$ cat config.mk
export PLATFORM = asap7
export DESIGN_NAME = axicb_mst_switch_rd_flat
export DESIGN_NICKNAME = d
export VERILOG_FILES = /design/src/rtl/axicb_pkg.sv /design/src/rtl/axicb_mst_switch_rd_if.sv /design/src/rtl/axicb_round_robin.sv /design/src/rtl/axicb_mst_switch_rd.sv /design/src/flat_wrapper.sv
export SDC_FILE = /design/constraint.sdc
export NUM_CORES = 1
export LEC_CHECK = 0
export CORE_UTILIZATION = 25
export CORNER = BC
export CTS_CLUSTER_DIAMETER = 30
export DETAILED_ROUTE_END_ITERATION = 8
export DONT_BUFFER_PORTS = 1
export MAX_ROUTING_LAYER = M5
export PLACE_DENSITY = 0.48
export SYNTH_ARGS = -nofsm -noshare
export SYNTH_HDL_FRONTEND = slang
export SYNTH_HIERARCHICAL = 1
export SYNTH_MINIMUM_KEEP_SIZE = 0
export SYNTH_SLANG_ARGS = --single-unit
$ cat constraint.sdc
# times in ps, capacitances in fF
create_clock -name aclk -period 390 [get_ports aclk]
set_input_delay 19.5 -clock aclk [delete_from_list [all_inputs] [get_ports aclk]]
set_output_delay 19.5 -clock aclk [all_outputs]
set_load 2 [all_outputs]
$ cat src/rtl/axicb_pkg.sv
// Shared crossbar definitions: limits, payload field offsets, R-burst
// router states and the RID-to-master decode helper.
package axicb_pkg;

    localparam int MST_NB_MAX    = 4;
    localparam int ID_W_MAX      = 32;
    localparam int ARCH_ADDR_OFF = 0;
    localparam int RCH_ID_OFF    = 0;

    typedef logic [ID_W_MAX-1:0]   id_t;
    typedef id_t [MST_NB_MAX-1:0]  id_masks_t;

    typedef enum logic [1:0] {
        R_IDLE  = 2'd0,
        R_ROUTE = 2'd1,
        R_SINK  = 2'd2
    } r_state_e;

    // One-hot master hit for an ID; the lowest matching index wins.
    function automatic logic [MST_NB_MAX-1:0] mst_index(
        input id_t       id,
        input id_t       sel,
        input id_masks_t masks
    );
        logic [MST_NB_MAX-1:0] hit;
        hit = '0;
        for (int i = MST_NB_MAX - 1; i >= 0; i--) begin
            if ((id & sel) == (masks[i] & sel)) begin
                hit    = '0;
                hit[i] = 1'b1;
            end else begin
                hit = hit;
            end
        end
        return hit;
    endfunction

endpackage

$ cat src/rtl/axicb_mst_switch_rd_if.sv
// Read-switch bus bundle: per-master AR/R side plus the single slave port.
interface axicb_mst_switch_rd_if #(
    parameter int MST_NB = 4,
    parameter int ARCH_W = 8,
    parameter int RCH_W  = 8
);
    logic [MST_NB-1:0]        i_arvalid;
    logic [MST_NB-1:0]        i_arready;
    logic [MST_NB*ARCH_W-1:0] i_arch;
    logic [MST_NB-1:0]        i_rvalid;
    logic [MST_NB-1:0]        i_rready;
    logic [MST_NB-1:0]        i_rlast;
    logic [RCH_W-1:0]         i_rch;
    logic                     o_arvalid;
    logic                     o_arready;
    logic [ARCH_W-1:0]        o_arch;
    logic                     o_rvalid;
    logic                     o_rready;
    logic                     o_rlast;
    logic [RCH_W-1:0]         o_rch;
    logic                     o_r_misroute;

    // Switch view.
    modport slave (
        input  i_arvalid, i_arch, i_rready, o_arready, o_rvalid, o_rlast, o_rch,
        output i_arready, i_rvalid, i_rlast, i_rch, o_arvalid, o_arch, o_rready,
               o_r_misroute
    );

    // Environment view (masters and the downstream slave).
    modport master (
        output i_arvalid, i_arch, i_rready, o_arready, o_rvalid, o_rlast, o_rch,
        input  i_arready, i_rvalid, i_rlast, i_rch, o_arvalid, o_arch, o_rready,
               o_r_misroute
    );
endinterface

$ cat src/rtl/axicb_round_robin.sv
// Round-robin arbiter: combinational one-hot grant searched from the
// pointer; the pointer moves past the grantee whenever en is high.
module axicb_round_robin #(
    parameter int N = 4
) (
    input  logic         aclk,
    input  logic         srst,
    input  logic         en,
    input  logic [N-1:0] req,
    output logic [N-1:0] grant
);
    localparam int PTR_W = (N > 1) ? $clog2(N) : 1;

    logic [PTR_W-1:0] ptr_q;
    logic [PTR_W-1:0] ptr_d;
    logic [PTR_W-1:0] gidx_s;
    logic [PTR_W-1:0] idx_s;
    logic             found_s;

    // Grant the first requester at or after the pointer.
    always_comb begin
        grant   = '0;
        gidx_s  = ptr_q;
        idx_s   = ptr_q;
        found_s = 1'b0;
        for (int k = 0; k < N; k++) begin
            idx_s = PTR_W'((int'(ptr_q) + k) % N);
            if (!found_s && req[idx_s]) begin
                found_s      = 1'b1;
                grant[idx_s] = 1'b1;
                gidx_s       = idx_s;
            end else begin
                found_s = found_s;
            end
        end
    end

    // Next pointer: one past the grantee on a completed transfer.
    always_comb begin
        ptr_d = ptr_q;
        if (en) begin
            if (int'(gidx_s) == N - 1) begin
                ptr_d = '0;
            end else begin
                ptr_d = gidx_s + PTR_W'(1);
            end
        end else begin
            ptr_d = ptr_q;
        end
    end

    // Pointer register.
    always_ff @(posedge aclk) begin
        if (srst) begin
            ptr_q <= '0;
        end else begin
            ptr_q <= ptr_d;
        end
    end
endmodule

$ cat src/rtl/axicb_mst_switch_rd.sv
// Slave-side read switch: round-robin AR arbitration onto one slave port,
// outstanding-read limiting, and RID-based R routing back to masters.
module axicb_mst_switch_rd
    import axicb_pkg::*;
#(
    parameter int                  AXI_ADDR_W      = 8,
    parameter int                  AXI_ID_W        = 8,
    parameter int                  MST_NB          = 4,
    parameter int                  SLV_OSTDREQ_NUM = 4,
    parameter logic [AXI_ID_W-1:0] ID_SEL_MASK     = 'h30,
    parameter logic [AXI_ID_W-1:0] MST0_ID_MASK    = 'h00,
    parameter logic [AXI_ID_W-1:0] MST1_ID_MASK    = 'h10,
    parameter logic [AXI_ID_W-1:0] MST2_ID_MASK    = 'h20,
    parameter logic [AXI_ID_W-1:0] MST3_ID_MASK    = 'h30,
    parameter int                  ARCH_W          = 8,
    parameter int                  RCH_W           = 8
) (
    input logic                  aclk,
    input logic                  srst,
    axicb_mst_switch_rd_if.slave bus
);
    localparam int        CNT_W     = $clog2(SLV_OSTDREQ_NUM + 1);
    localparam id_masks_t MST_MASKS = {id_t'(MST3_ID_MASK), id_t'(MST2_ID_MASK),
                                       id_t'(MST1_ID_MASK), id_t'(MST0_ID_MASK)};

    // The master count is fixed and the AR payload must at least hold the address.
    if ((MST_NB != MST_NB_MAX) || (ARCH_ADDR_OFF + AXI_ADDR_W > ARCH_W)) begin : g_bad_cfg
        $error("axicb_mst_switch_rd: unsupported MST_NB or ARCH_W");
    end

    logic [CNT_W-1:0]  cnt_q, cnt_d;
    logic              lock_q, lock_d;
    logic [MST_NB-1:0] lgrant_q, lgrant_d;
    r_state_e          r_state_q, r_state_d;
    logic [MST_NB-1:0] route_q, route_d;

    logic              full_s;
    logic [MST_NB-1:0] req_s;
    logic [MST_NB-1:0] grant_s;
    logic              ar_hs_s;
    logic              r_hs_s;
    logic              r_done_s;
    logic [MST_NB-1:0] hit_s;
    logic [MST_NB-1:0] sel_s;

    assign full_s   = (cnt_q == CNT_W'(SLV_OSTDREQ_NUM));
    assign ar_hs_s  = bus.o_arvalid & bus.o_arready;
    assign r_hs_s   = bus.o_rvalid & bus.o_rready;
    assign r_done_s = r_hs_s & bus.o_rlast;

    // Arbiter requests; a stalled grant is presented alone so it cannot move or be dropped by full.
    always_comb begin
        req_s = '0;
        if (lock_q) begin
            req_s = lgrant_q;
        end else begin
            req_s = bus.i_arvalid & {MST_NB{~full_s}};
        end
    end

    axicb_round_robin #(.N(MST_NB)) u_rr (
        .aclk  (aclk),
        .srst  (srst),
        .en    (ar_hs_s),
        .req   (req_s),
        .grant (grant_s)
    );

    // AR datapath: zero-latency mux of the grantee onto the slave port.
    always_comb begin
        bus.o_arvalid = 1'b0;
        bus.o_arch    = '0;
        bus.i_arready = '0;
        if (!srst) begin
            bus.o_arvalid = |(grant_s & bus.i_arvalid);
            for (int i = 0; i < MST_NB; i++) begin
                if (grant_s[i]) begin
                    bus.o_arch = bus.i_arch[i*ARCH_W +: ARCH_W];
                end else begin
                    bus.o_arch = bus.o_arch;
                end
            end
            bus.i_arready = grant_s & {MST_NB{bus.o_arready}};
        end else begin
            bus.o_arvalid = 1'b0;
        end
    end

    // Hold the grant while the slave back-pressures a valid request.
    always_comb begin
        lock_d   = bus.o_arvalid & ~bus.o_arready;
        lgrant_d = grant_s;
    end

    // Outstanding bursts: up on AR handshake, down on the last R beat, floor at zero.
    always_comb begin
        cnt_d = cnt_q;
        if (ar_hs_s && !r_done_s) begin
            cnt_d = cnt_q + CNT_W'(1);
        end else if (!ar_hs_s && r_done_s) begin
            if (cnt_q == '0) begin
                cnt_d = '0;
            end else begin
                cnt_d = cnt_q - CNT_W'(1);
            end
        end else begin
            cnt_d = cnt_q;
        end
    end

    // R destination: decode RID on a first beat, otherwise the burst's held route.
    always_comb begin
        hit_s = mst_index(id_t'(bus.o_rch[RCH_ID_OFF +: AXI_ID_W]), id_t'(ID_SEL_MASK), MST_MASKS);
        if (r_state_q == R_IDLE) begin
            sel_s = hit_s;
        end else begin
            sel_s = route_q;
        end
    end

    // R outputs: forward to the selected master, or sink the beat when nobody owns it.
    always_comb begin
        bus.i_rvalid     = '0;
        bus.i_rlast      = '0;
        bus.o_rready     = 1'b0;
        bus.o_r_misroute = 1'b0;
        bus.i_rch        = bus.o_rch;
        if (!srst && bus.o_rvalid) begin
            bus.i_rvalid = sel_s;
            bus.i_rlast  = sel_s & {MST_NB{bus.o_rlast}};
            if (sel_s == '0) begin
                bus.o_rready     = 1'b1;
                bus.o_r_misroute = 1'b1;
            end else begin
                bus.o_rready     = |(sel_s & bus.i_rready);
                bus.o_r_misroute = 1'b0;
            end
        end else begin
            bus.o_rready = 1'b0;
        end
    end

    // Burst route FSM: capture the route on the first beat, release on rlast.
    always_comb begin
        r_state_d = r_state_q;
        route_d   = route_q;
        case (r_state_q)
            R_IDLE: begin
                if (r_hs_s && !bus.o_rlast) begin
                    route_d   = hit_s;
                    r_state_d = (hit_s != '0) ? R_ROUTE : R_SINK;
                end else begin
                    r_state_d = R_IDLE;
                end
            end
            R_ROUTE, R_SINK: begin
                if (r_done_s) begin
                    route_d   = '0;
                    r_state_d = R_IDLE;
                end else begin
                    r_state_d = r_state_q;
                end
            end
            default: begin
                route_d   = '0;
                r_state_d = R_IDLE;
            end
        endcase
    end

    // State registers.
    always_ff @(posedge aclk) begin
        if (srst) begin
            cnt_q     <= '0;
            lock_q    <= 1'b0;
            lgrant_q  <= '0;
            r_state_q <= R_IDLE;
            route_q   <= '0;
        end else begin
            cnt_q     <= cnt_d;
            lock_q    <= lock_d;
            lgrant_q  <= lgrant_d;
            r_state_q <= r_state_d;
            route_q   <= route_d;
        end
    end
endmodule
$ cat src/flat_wrapper.sv
// flat-port wrapper written by rule: the top's interface ports become plain ports
module axicb_mst_switch_rd_flat import axicb_pkg::*;
#(
    parameter int                  AXI_ADDR_W      = 8,
    parameter int                  AXI_ID_W        = 8,
    parameter int                  MST_NB          = 4,
    parameter int                  SLV_OSTDREQ_NUM = 4,
    parameter logic [AXI_ID_W-1:0] ID_SEL_MASK     = 'h30,
    parameter logic [AXI_ID_W-1:0] MST0_ID_MASK    = 'h00,
    parameter logic [AXI_ID_W-1:0] MST1_ID_MASK    = 'h10,
    parameter logic [AXI_ID_W-1:0] MST2_ID_MASK    = 'h20,
    parameter logic [AXI_ID_W-1:0] MST3_ID_MASK    = 'h30,
    parameter int                  ARCH_W          = 8,
    parameter int                  RCH_W           = 8
)
  (aclk, srst, bus_i_arvalid, bus_i_arch, bus_i_rready, bus_o_arready, bus_o_rvalid, bus_o_rlast, bus_o_rch, bus_i_arready, bus_i_rvalid, bus_i_rlast, bus_i_rch, bus_o_arvalid, bus_o_arch, bus_o_rready, bus_o_r_misroute);
  axicb_mst_switch_rd_if #(.MST_NB(MST_NB), .ARCH_W(ARCH_W), .RCH_W(RCH_W)) bus_i ();
  input logic aclk;
  input logic srst;
  input wire logic [$bits(bus_i.i_arvalid)-1:0] bus_i_arvalid;
  input wire logic [$bits(bus_i.i_arch)-1:0] bus_i_arch;
  input wire logic [$bits(bus_i.i_rready)-1:0] bus_i_rready;
  input wire logic [$bits(bus_i.o_arready)-1:0] bus_o_arready;
  input wire logic [$bits(bus_i.o_rvalid)-1:0] bus_o_rvalid;
  input wire logic [$bits(bus_i.o_rlast)-1:0] bus_o_rlast;
  input wire logic [$bits(bus_i.o_rch)-1:0] bus_o_rch;
  output wire logic [$bits(bus_i.i_arready)-1:0] bus_i_arready;
  output wire logic [$bits(bus_i.i_rvalid)-1:0] bus_i_rvalid;
  output wire logic [$bits(bus_i.i_rlast)-1:0] bus_i_rlast;
  output wire logic [$bits(bus_i.i_rch)-1:0] bus_i_rch;
  output wire logic [$bits(bus_i.o_arvalid)-1:0] bus_o_arvalid;
  output wire logic [$bits(bus_i.o_arch)-1:0] bus_o_arch;
  output wire logic [$bits(bus_i.o_rready)-1:0] bus_o_rready;
  output wire logic [$bits(bus_i.o_r_misroute)-1:0] bus_o_r_misroute;
  assign bus_i.i_arvalid = bus_i_arvalid;
  assign bus_i.i_arch = bus_i_arch;
  assign bus_i.i_rready = bus_i_rready;
  assign bus_i.o_arready = bus_o_arready;
  assign bus_i.o_rvalid = bus_o_rvalid;
  assign bus_i.o_rlast = bus_o_rlast;
  assign bus_i.o_rch = bus_o_rch;
  assign bus_i_arready = bus_i.i_arready;
  assign bus_i_rvalid = bus_i.i_rvalid;
  assign bus_i_rlast = bus_i.i_rlast;
  assign bus_i_rch = bus_i.i_rch;
  assign bus_o_arvalid = bus_i.o_arvalid;
  assign bus_o_arch = bus_i.o_arch;
  assign bus_o_rready = bus_i.o_rready;
  assign bus_o_r_misroute = bus_i.o_r_misroute;
  axicb_mst_switch_rd #(.AXI_ADDR_W(AXI_ADDR_W), .AXI_ID_W(AXI_ID_W), .MST_NB(MST_NB), .SLV_OSTDREQ_NUM(SLV_OSTDREQ_NUM), .ID_SEL_MASK(ID_SEL_MASK), .MST0_ID_MASK(MST0_ID_MASK), .MST1_ID_MASK(MST1_ID_MASK), .MST2_ID_MASK(MST2_ID_MASK), .MST3_ID_MASK(MST3_ID_MASK), .ARCH_W(ARCH_W), .RCH_W(RCH_W)) u_core (.aclk(aclk), .srst(srst), .bus(bus_i));
endmodule
# After elaboration in Yosys (flattened, before gate mapping)
# Cells that the tools add are included.
[word_totals]
reg_bits = 16
input_bits = 53
output_inout_bits = 31
elab_cells = 127
[op_classes]
addsub = 6
n_lt_le_gt_ge = 8
n_eq_ne = 9
n_mux = 56
n_bitwise = 14
n_reduce_logical = 28
[ops]
columns = ["cell", "n"]
rows = [
  ["4-bit two-way mux", 15],
  ["8-bit two-way mux", 5],
  ["32-bit zero test", 1],
  ["4-bit bitwise AND", 5],
  ["1-bit two-way mux", 16],
  ["2-bit two-way mux", 7],
  ["2-bit by 3-bit < comparator with 1-bit output (second input constant)", 4],
  ["4-bit OR", 3],
  ["1-bit logical AND", 11],
  ["3-bit two-way mux", 3],
  ["1-bit binary-select mux with 2-bit select", 4],
  ["1-bit demux with 2-bit select", 4],
  ["2-bit by 1-bit >= comparator with 1-bit output (second input constant)", 4],
  ["4-bit case mux with 2 select lines", 1],
  ["4-bit OR reduction", 2],
  ["1-bit zero test", 7],
  ["2-bit by 1-bit equality test with 1-bit output (second input constant)", 3],
  ["2-bit equality test (second input constant)", 3],
  ["2-bit by 1-bit adder with 2-bit output (second input constant)", 2],
  ["2-bit adder (second input constant)", 2],
  ["1-bit bitwise AND", 4],
  ["4-bit zero test", 1],
  ["2-bit case mux with 2 select lines", 1],
  ["4-bit nonzero test", 1],
  ["11 further kinds", 12],
]

# Longest topological paths before layout
[logic_depth]
word_depth = 24
mapped_depth = 15
ltp_nobuf = 14

# Modules after synthesis
# Netlist, hierarchy kept.
[modules_own_cells]
columns = ["module", "instances", "cells_per_inst", "area_per_inst_um2", "seq_area_each_um2"]
rows = [
  ["axicb_mst_switch_rd", 1, 160, 18.560, 3.791],
  ["axicb_round_robin", 1, 44, 4.841, 0.583],
]

# Worst setup path after synthesis
# Ideal clock, no wire load.
[synth_timing]
path_type = "reg-to-reg"
startpoint = "reg u_core.cnt_q[2]"
endpoint = "reg u_core.cnt_q[1]"
arrival_time_ps = 287.3
t_required_ps = 374.9
path_slack_ps = 87.6
path_stages_with_launch = 16
synth_period_minus_slack_ps = 302.4
path_cell_list = "DFFHQNx1 -> INVx1 -> AND2x2 -> AOI21x1 -> AO22x1 -> BUFx6f -> OR2x2 -> AO21x1 -> OAI21x1 -> AND2x2 -> AO22x1 -> OA21x2 -> AND2x4 -> AND3x4 -> AO32x1 -> OA21x2"
[synth_via]
elab_chain_len = 23
[synth_rtl]
columns = ["item", "line_no", "rtl"]
rows = [
  ["start: declaration", "axicb_mst_switch_rd.sv:31", "logic [CNT_W-1:0] cnt_q, cnt_d;"],
  ["start signal: assignment", "axicb_mst_switch_rd.sv:180", "cnt_q <= cnt_d;"],
  ["3-bit equality test (*)", "axicb_mst_switch_rd.sv:46", "assign full_s = (cnt_q == CNT_W'(SLV_OSTDREQ_NUM));"],
  ["1-bit NOT (*)", "axicb_mst_switch_rd.sv:57", "req_s = bus.i_arvalid & {MST_NB{~full_s}};"],
  ["4-bit bitwise AND (*)", "axicb_mst_switch_rd.sv:57", ""],
  ["4-bit two-way mux (*)", "axicb_mst_switch_rd.sv:54", "if (lock_q) begin"],
  ["named net u_core.req_s[0]", "axicb_mst_switch_rd.sv:38", "logic [MST_NB-1:0] req_s;"],
  ["1-bit binary-select mux with 2-bit select", "axicb_round_robin.sv:28", "if (!found_s && req[idx_s]) begin"],
  ["1-bit two-way mux (not written as such)", "axicb_round_robin.sv:28", ""],
  ["1-bit two-way mux", "axicb_round_robin.sv:28", ""],
  ["[... 9 more ...]", "-", ""],
  ["named net u_core.grant_s[2]", "axicb_mst_switch_rd.sv:39", "logic [MST_NB-1:0] grant_s;"],
  ["[... 1 more ...]", "-", ""],
  ["4-bit OR reduction (*)", "axicb_mst_switch_rd.sv:75", "bus.o_arvalid = |(grant_s & bus.i_arvalid);"],
  ["1-bit two-way mux (*)", "axicb_mst_switch_rd.sv:74", "if (!srst) begin"],
  ["named net bus_o_arvalid", "flat_wrapper.sv:31", "output wire logic [$bits(bus_i.o_arvalid)-1:0] bus_o_arvalid;"],
  ["1-bit bitwise AND (*)", "axicb_mst_switch_rd.sv:47", "assign ar_hs_s = bus.o_arvalid & bus.o_arready;"],
  ["named net u_core.ar_hs_s", "axicb_mst_switch_rd.sv:40", "logic ar_hs_s;"],
  ["1-bit zero test", "axicb_mst_switch_rd.sv:100", "end else if (!ar_hs_s && r_done_s) begin"],
  ["1-bit logical AND", "axicb_mst_switch_rd.sv:100", ""],
  ["2-bit nonzero test (no line)", "-", ""],
]
# The timed path passes the listed nets; every way through them passes the cells marked *. The select of a mux whose other input is x is not followed.
# A chain may end at the register's enable or synchronous reset.

# Worst setup path after layout
[layout_timing]
startpoint = "reg u_core.cnt_q[2]"
endpoint = "out bus_o_arch[6]"
[layout_lines]
columns = ["item", "line_no", "rtl"]
rows = [
  ["3-bit equality test (*)", "axicb_mst_switch_rd.sv:46", ""],
  ["1-bit NOT (*)", "axicb_mst_switch_rd.sv:57", ""],
  ["4-bit bitwise AND (*)", "axicb_mst_switch_rd.sv:57", ""],
  ["4-bit two-way mux (*)", "axicb_mst_switch_rd.sv:54", ""],
  ["named net u_core.req_s[0]", "axicb_mst_switch_rd.sv:38", ""],
  ["1-bit binary-select mux with 2-bit select", "axicb_round_robin.sv:28", ""],
  ["1-bit two-way mux (not written as such)", "axicb_round_robin.sv:28", ""],
  ["1-bit two-way mux", "axicb_round_robin.sv:28", ""],
  ["[... 4 more ...]", "-", ""],
  ["1-bit logical AND", "axicb_round_robin.sv:28", ""],
  ["1-bit two-way mux", "axicb_round_robin.sv:28", ""],
  ["1-bit zero test", "axicb_round_robin.sv:28", ""],
  ["1-bit logical AND", "axicb_round_robin.sv:28", ""],
  ["4-bit two-way mux (*)", "axicb_round_robin.sv:28", ""],
  ["named net u_core.grant_s[1]", "axicb_mst_switch_rd.sv:39", ""],
  ["8-bit two-way mux (*) (3 in series)", "axicb_mst_switch_rd.sv:77", "if (grant_s[i]) begin"],
  ["8-bit two-way mux (*)", "axicb_mst_switch_rd.sv:74", ""],
  ["end: declaration", "flat_wrapper.sv:32", "output wire logic [$bits(bus_i.o_arch)-1:0] bus_o_arch;"],
]
# Marked as above.

==> impl_results.md <==
- Synthesis Warnings: 34
- Routability congestion estimate from global placement: 0.5887
- Max Freq: 2763 MHz
- Syn Area/Cell: 0.1147 um2
- Post-synthesis xor/xnor area fraction: 0.01433
- Remaining DRCs: 0
- Seq cells post-synth: 15
- Die X: 11.67 um
- Routed wire per std cell: 1.951 um
- Clk Latency, worst-skew pair: 32 ps
- Largest net degree at the start of global routing: 21
- Worst setup EP type: output pin
- Root Buffer: BUFx2
- Hold Path Class: in2reg
- Vias per Instance: 6.852
- Slew HR: 0.7228
- Max-cap viol count: 0
- Compound-cell area share of the yosys netlist: 0.4156
- Yosys cell types: 34
- Setup_tns: 0 ps
- Placed wire-length estimate: 412.3 um
- DR WL M3: 216 um
- Setup Skew: 2.856 ps
- CTS sink count: 15
- RSZ-0062 raised after global routing: no
- DRT Pass-1 Iters: 2
- FILL cells: 422
- Fin crit share: 0.9282
- Clock power share: 0.236
- # diodes: 0
- Simple-gate share of the synthesized area: 0.2424
- Final setup viols: 0
- Synthesized area: 23.40 um2
- Final hold violations: 0
- Largest family of logic cells by synthesized area: compound AO/OA/AOI/OAI gates
- M4 routed WL: 47 um
- Fraction of layout cells with a size suffix above 1: 0.3627
- Post-route antenna net violation count: 0
- CTS Buffer Depth: 2
- 1st-iter DRT viols: 57
- Status: completed
- Startpoint Class: register
- Combinational share of power: 0.424
- Clock transition at the registers of the reported paths: 20 ps
- Max-slew violations: 0
- GRT Total Usage: 0.05607
- Post-CTS setup buffers: 0
- Worst-margin pin slew: 88.71 ps
- Min Tclk post-route: 362.0 ps
- CP max FO: 12
- WP data required: 371 ps
- First-pass GRT wire length: 759 um
- Switching Power: 0.00006581 W
- Register area share after synthesis: 0.1869
- Vias: 1802
- Vias in the first global route: 1662
- Adder-Cell Fraction of Synth Area: 0
- Final wirelength: 513 um
- Mapped Cells: 204
- Syn-to-layout area delta: 4.174%
- M2 WL: 189 um
- Net Count, Synth: 257
- Cell Pwr Density: 8175 mW/mm2
- Hold path depth: 2
- I/O Buffers: 0
- Worst Path Arrival: 342 ps
- Ports: 84
- Rows: 35
- Core area: 90.83 um2
- VDD IR max: 1.966 mV
- Final nets: 247
- Switching share of total power: 0.3302
- H-tree levels: 1
- Worst reg-to-reg path cell count: 11
- Pint: 0.0001335 W
- CTS Buf Count: 3
- CTS tree: done
- Fin Hold WS: 0.1963 ps
- DIE AREA: 136.3 um2
- Initial Util: 0.2576
- DIE HEIGHT: 11.67 um
- Crit path kind: reg2out
- Seq pwr share: 0.340
- Grt ovf: 0
- P_leak: 13.69 nW
-- power by group through the flow --
stage,clock network [W],registers (W),logic (W)
CTS,0.0000477,0.0000678,0.0000847
global placement,0,0.0000701,0.0000832
detailed placement,0,0.0000700,0.0000829
finish,0.0000471,0.0000677,0.0000844
global route,0.0000489,0.0000680,0.0000884
floorplan,0,0.0000671,0.0000886
-- cell usage in the layout (no fill, tap or decap), types with 2 or more instances in the layout --
master | netlist | final
INVx3 | 2 | 2
AND3x1 | 8 | 8
NOR2x2 | 3 | 3
DFFHQNx1 | 15 | 15
BUFx2 | 14 | 7
AOI21x1 | 4 | 4
OR3x1 | 3 | 3
AOI22x1 | 4 | 4
AND2x2 | 25 | 25
AO221x1 | 10 | 10
OA21x2 | 4 | 4
OR2x2 | 2 | 2
OAI21x1 | 2 | 2
NAND2x1 | 4 | 4
AO21x1 | 20 | 20
AND2x4 | 2 | 2
INVx2 | 2 | 2
INVx1 | 24 | 24
OA211x2 | 14 | 14
NOR2x1 | 8 | 8
AO22x1 | 10 | 10
AO32x1 | 2 | 2
AOI211x1 | 6 | 6
-- registers in the layout (all words and copies together) (netlist names) --
signal             count
u_core/lock_q          1
u_core/route_q         4
u_core/r_state_q       1
u_core/u_rr/ptr_q      2
u_core/lgrant_q        4
u_core/cnt_q           3
-- layout make-up --
| cell class | count | area, um2 | share of cell area |
|---|---|---|---|
| multi-input combinational | 140 | 15.73 | 0.6453 |
| sequential | 15 | 4.374 | 0.1794 |
| tap | 70 | 2.041 | 0.08373 |
| inverter | 29 | 1.400 | 0.05742 |
| clock buffer | 4 | 0.4520 | 0.01854 |
| timing repair buffer | 5 | 0.3791 | 0.01555 |
-- synth_stat cells --
| cell | count | share of area |
|---|---|---|
| AOI221x1 | 1 | 0.0087 |
| AOI22x1 | 4 | 0.025 |
| AND2x2 | 25 | 0.093 |
| DFFHQNx1 | 15 | 0.19 |
| NAND2x1 | 4 | 0.015 |
| OA211x2 | 14 | 0.070 |
| AO22x1 | 10 | 0.056 |
| NOR2x1 | 8 | 0.030 |
| XOR2x2 | 1 | 0.0069 |
| AND3x2 | 1 | 0.0044 |
| AND5x1 | 1 | 0.0050 |
| AND3x4 | 1 | 0.0087 |
| BUFx6f | 6 | 0.037 |
| OR2x2 | 2 | 0.0075 |
| AOI211x1 | 6 | 0.045 |
| AO31x2 | 1 | 0.010 |
| AOI21x1 | 4 | 0.020 |
| AND3x1 | 8 | 0.030 |
| AND2x4 | 2 | 0.012 |
| BUFx2 | 14 | 0.044 |
| INVx4 | 1 | 0.0037 |
| NAND2x2 | 1 | 0.0062 |
| OA21x2 | 4 | 0.017 |
| XOR2x1 | 1 | 0.0075 |
| INVx3 | 2 | 0.0062 |
| AO32x1 | 2 | 0.010 |
| AO21x1 | 20 | 0.075 |
| OR3x1 | 3 | 0.011 |
| OAI21x1 | 2 | 0.010 |
| AO221x2 | 1 | 0.0069 |
| INVx1 | 24 | 0.045 |
| INVx2 | 2 | 0.0050 |
| AO221x1 | 10 | 0.062 |
| NOR2x2 | 3 | 0.019 |
-- what timing repair did --
| action | CTS | global route |
|---|---|---|
| endpoints found under the hold margin | 8 | 0 |
| gates resized for setup | 0 | 0 |
| hold buffers | 4 | 0 |
-- metrics by stage --
stage                     total power [W]  worst slack (ps)  cell area (um2)  instances  utilization
after floorplan                 0.0001557             87.63            23.40        204            -
after global placement          0.0001533             53.56            23.63        255       0.2602
after detailed placement        0.0001529             49.64            23.63        255       0.2602
after CTS                       0.0002002             28.14            24.38        263       0.2684
after global routing            0.0002053             10.64            24.38        263       0.2684
final                           0.0001993             28.01            24.38        263       0.2684
-- logic make-up (layout without fill, tap and decap cells) --
kind of cell              Yosys count  in the layout
and+or+nand+nor                    59             59
DFF                                15             15
buffers and inverters              49             38
xor gates and xnor gates            2              2
AOI/OAI and AO/OA                  79             79
-- layer usage --
metal | GRT usage | share of wire | vias to the layer above
M6 | - | 0 | 0
M5 | 0.02479 | 0.11 | 0
M4 | 0.01685 | 0.092 | 65
M7 | - | 0 | -
M3 | 0.08134 | 0.42 | 130
M1 | - | - | 697
M2 | 0.08862 | 0.37 | 910
-- worst paths after layout --
| check | from | to | slack (ps) |
|---|---|---|---|
| worst max register to register | u_core/cnt_q[1] | u_core/cnt_q[2] | 50 |
| worst min register to register | u_core/route_q[3] | u_core/route_q[3] | 44 |
| worst max-delay path | u_core/cnt_q[2] | bus_o_arch[6] | 28 |
| worst min-delay path | srst | u_core/route_q[2] | 0.2 |
-- worst max-delay path: stages (launching register included) --
cell and delay [ps]:
DFFHQNx1 50, INVx1 10, AND2x2 17, AOI21x1 10, AO22x1 39, OR2x2 26, AOI221x1 39, INVx1 11
AND2x2 24, AO221x1 22, OA211x2 27, AO21x1 16, AND2x2 16
No activity file was read; power rests on OpenSTA's default activity.
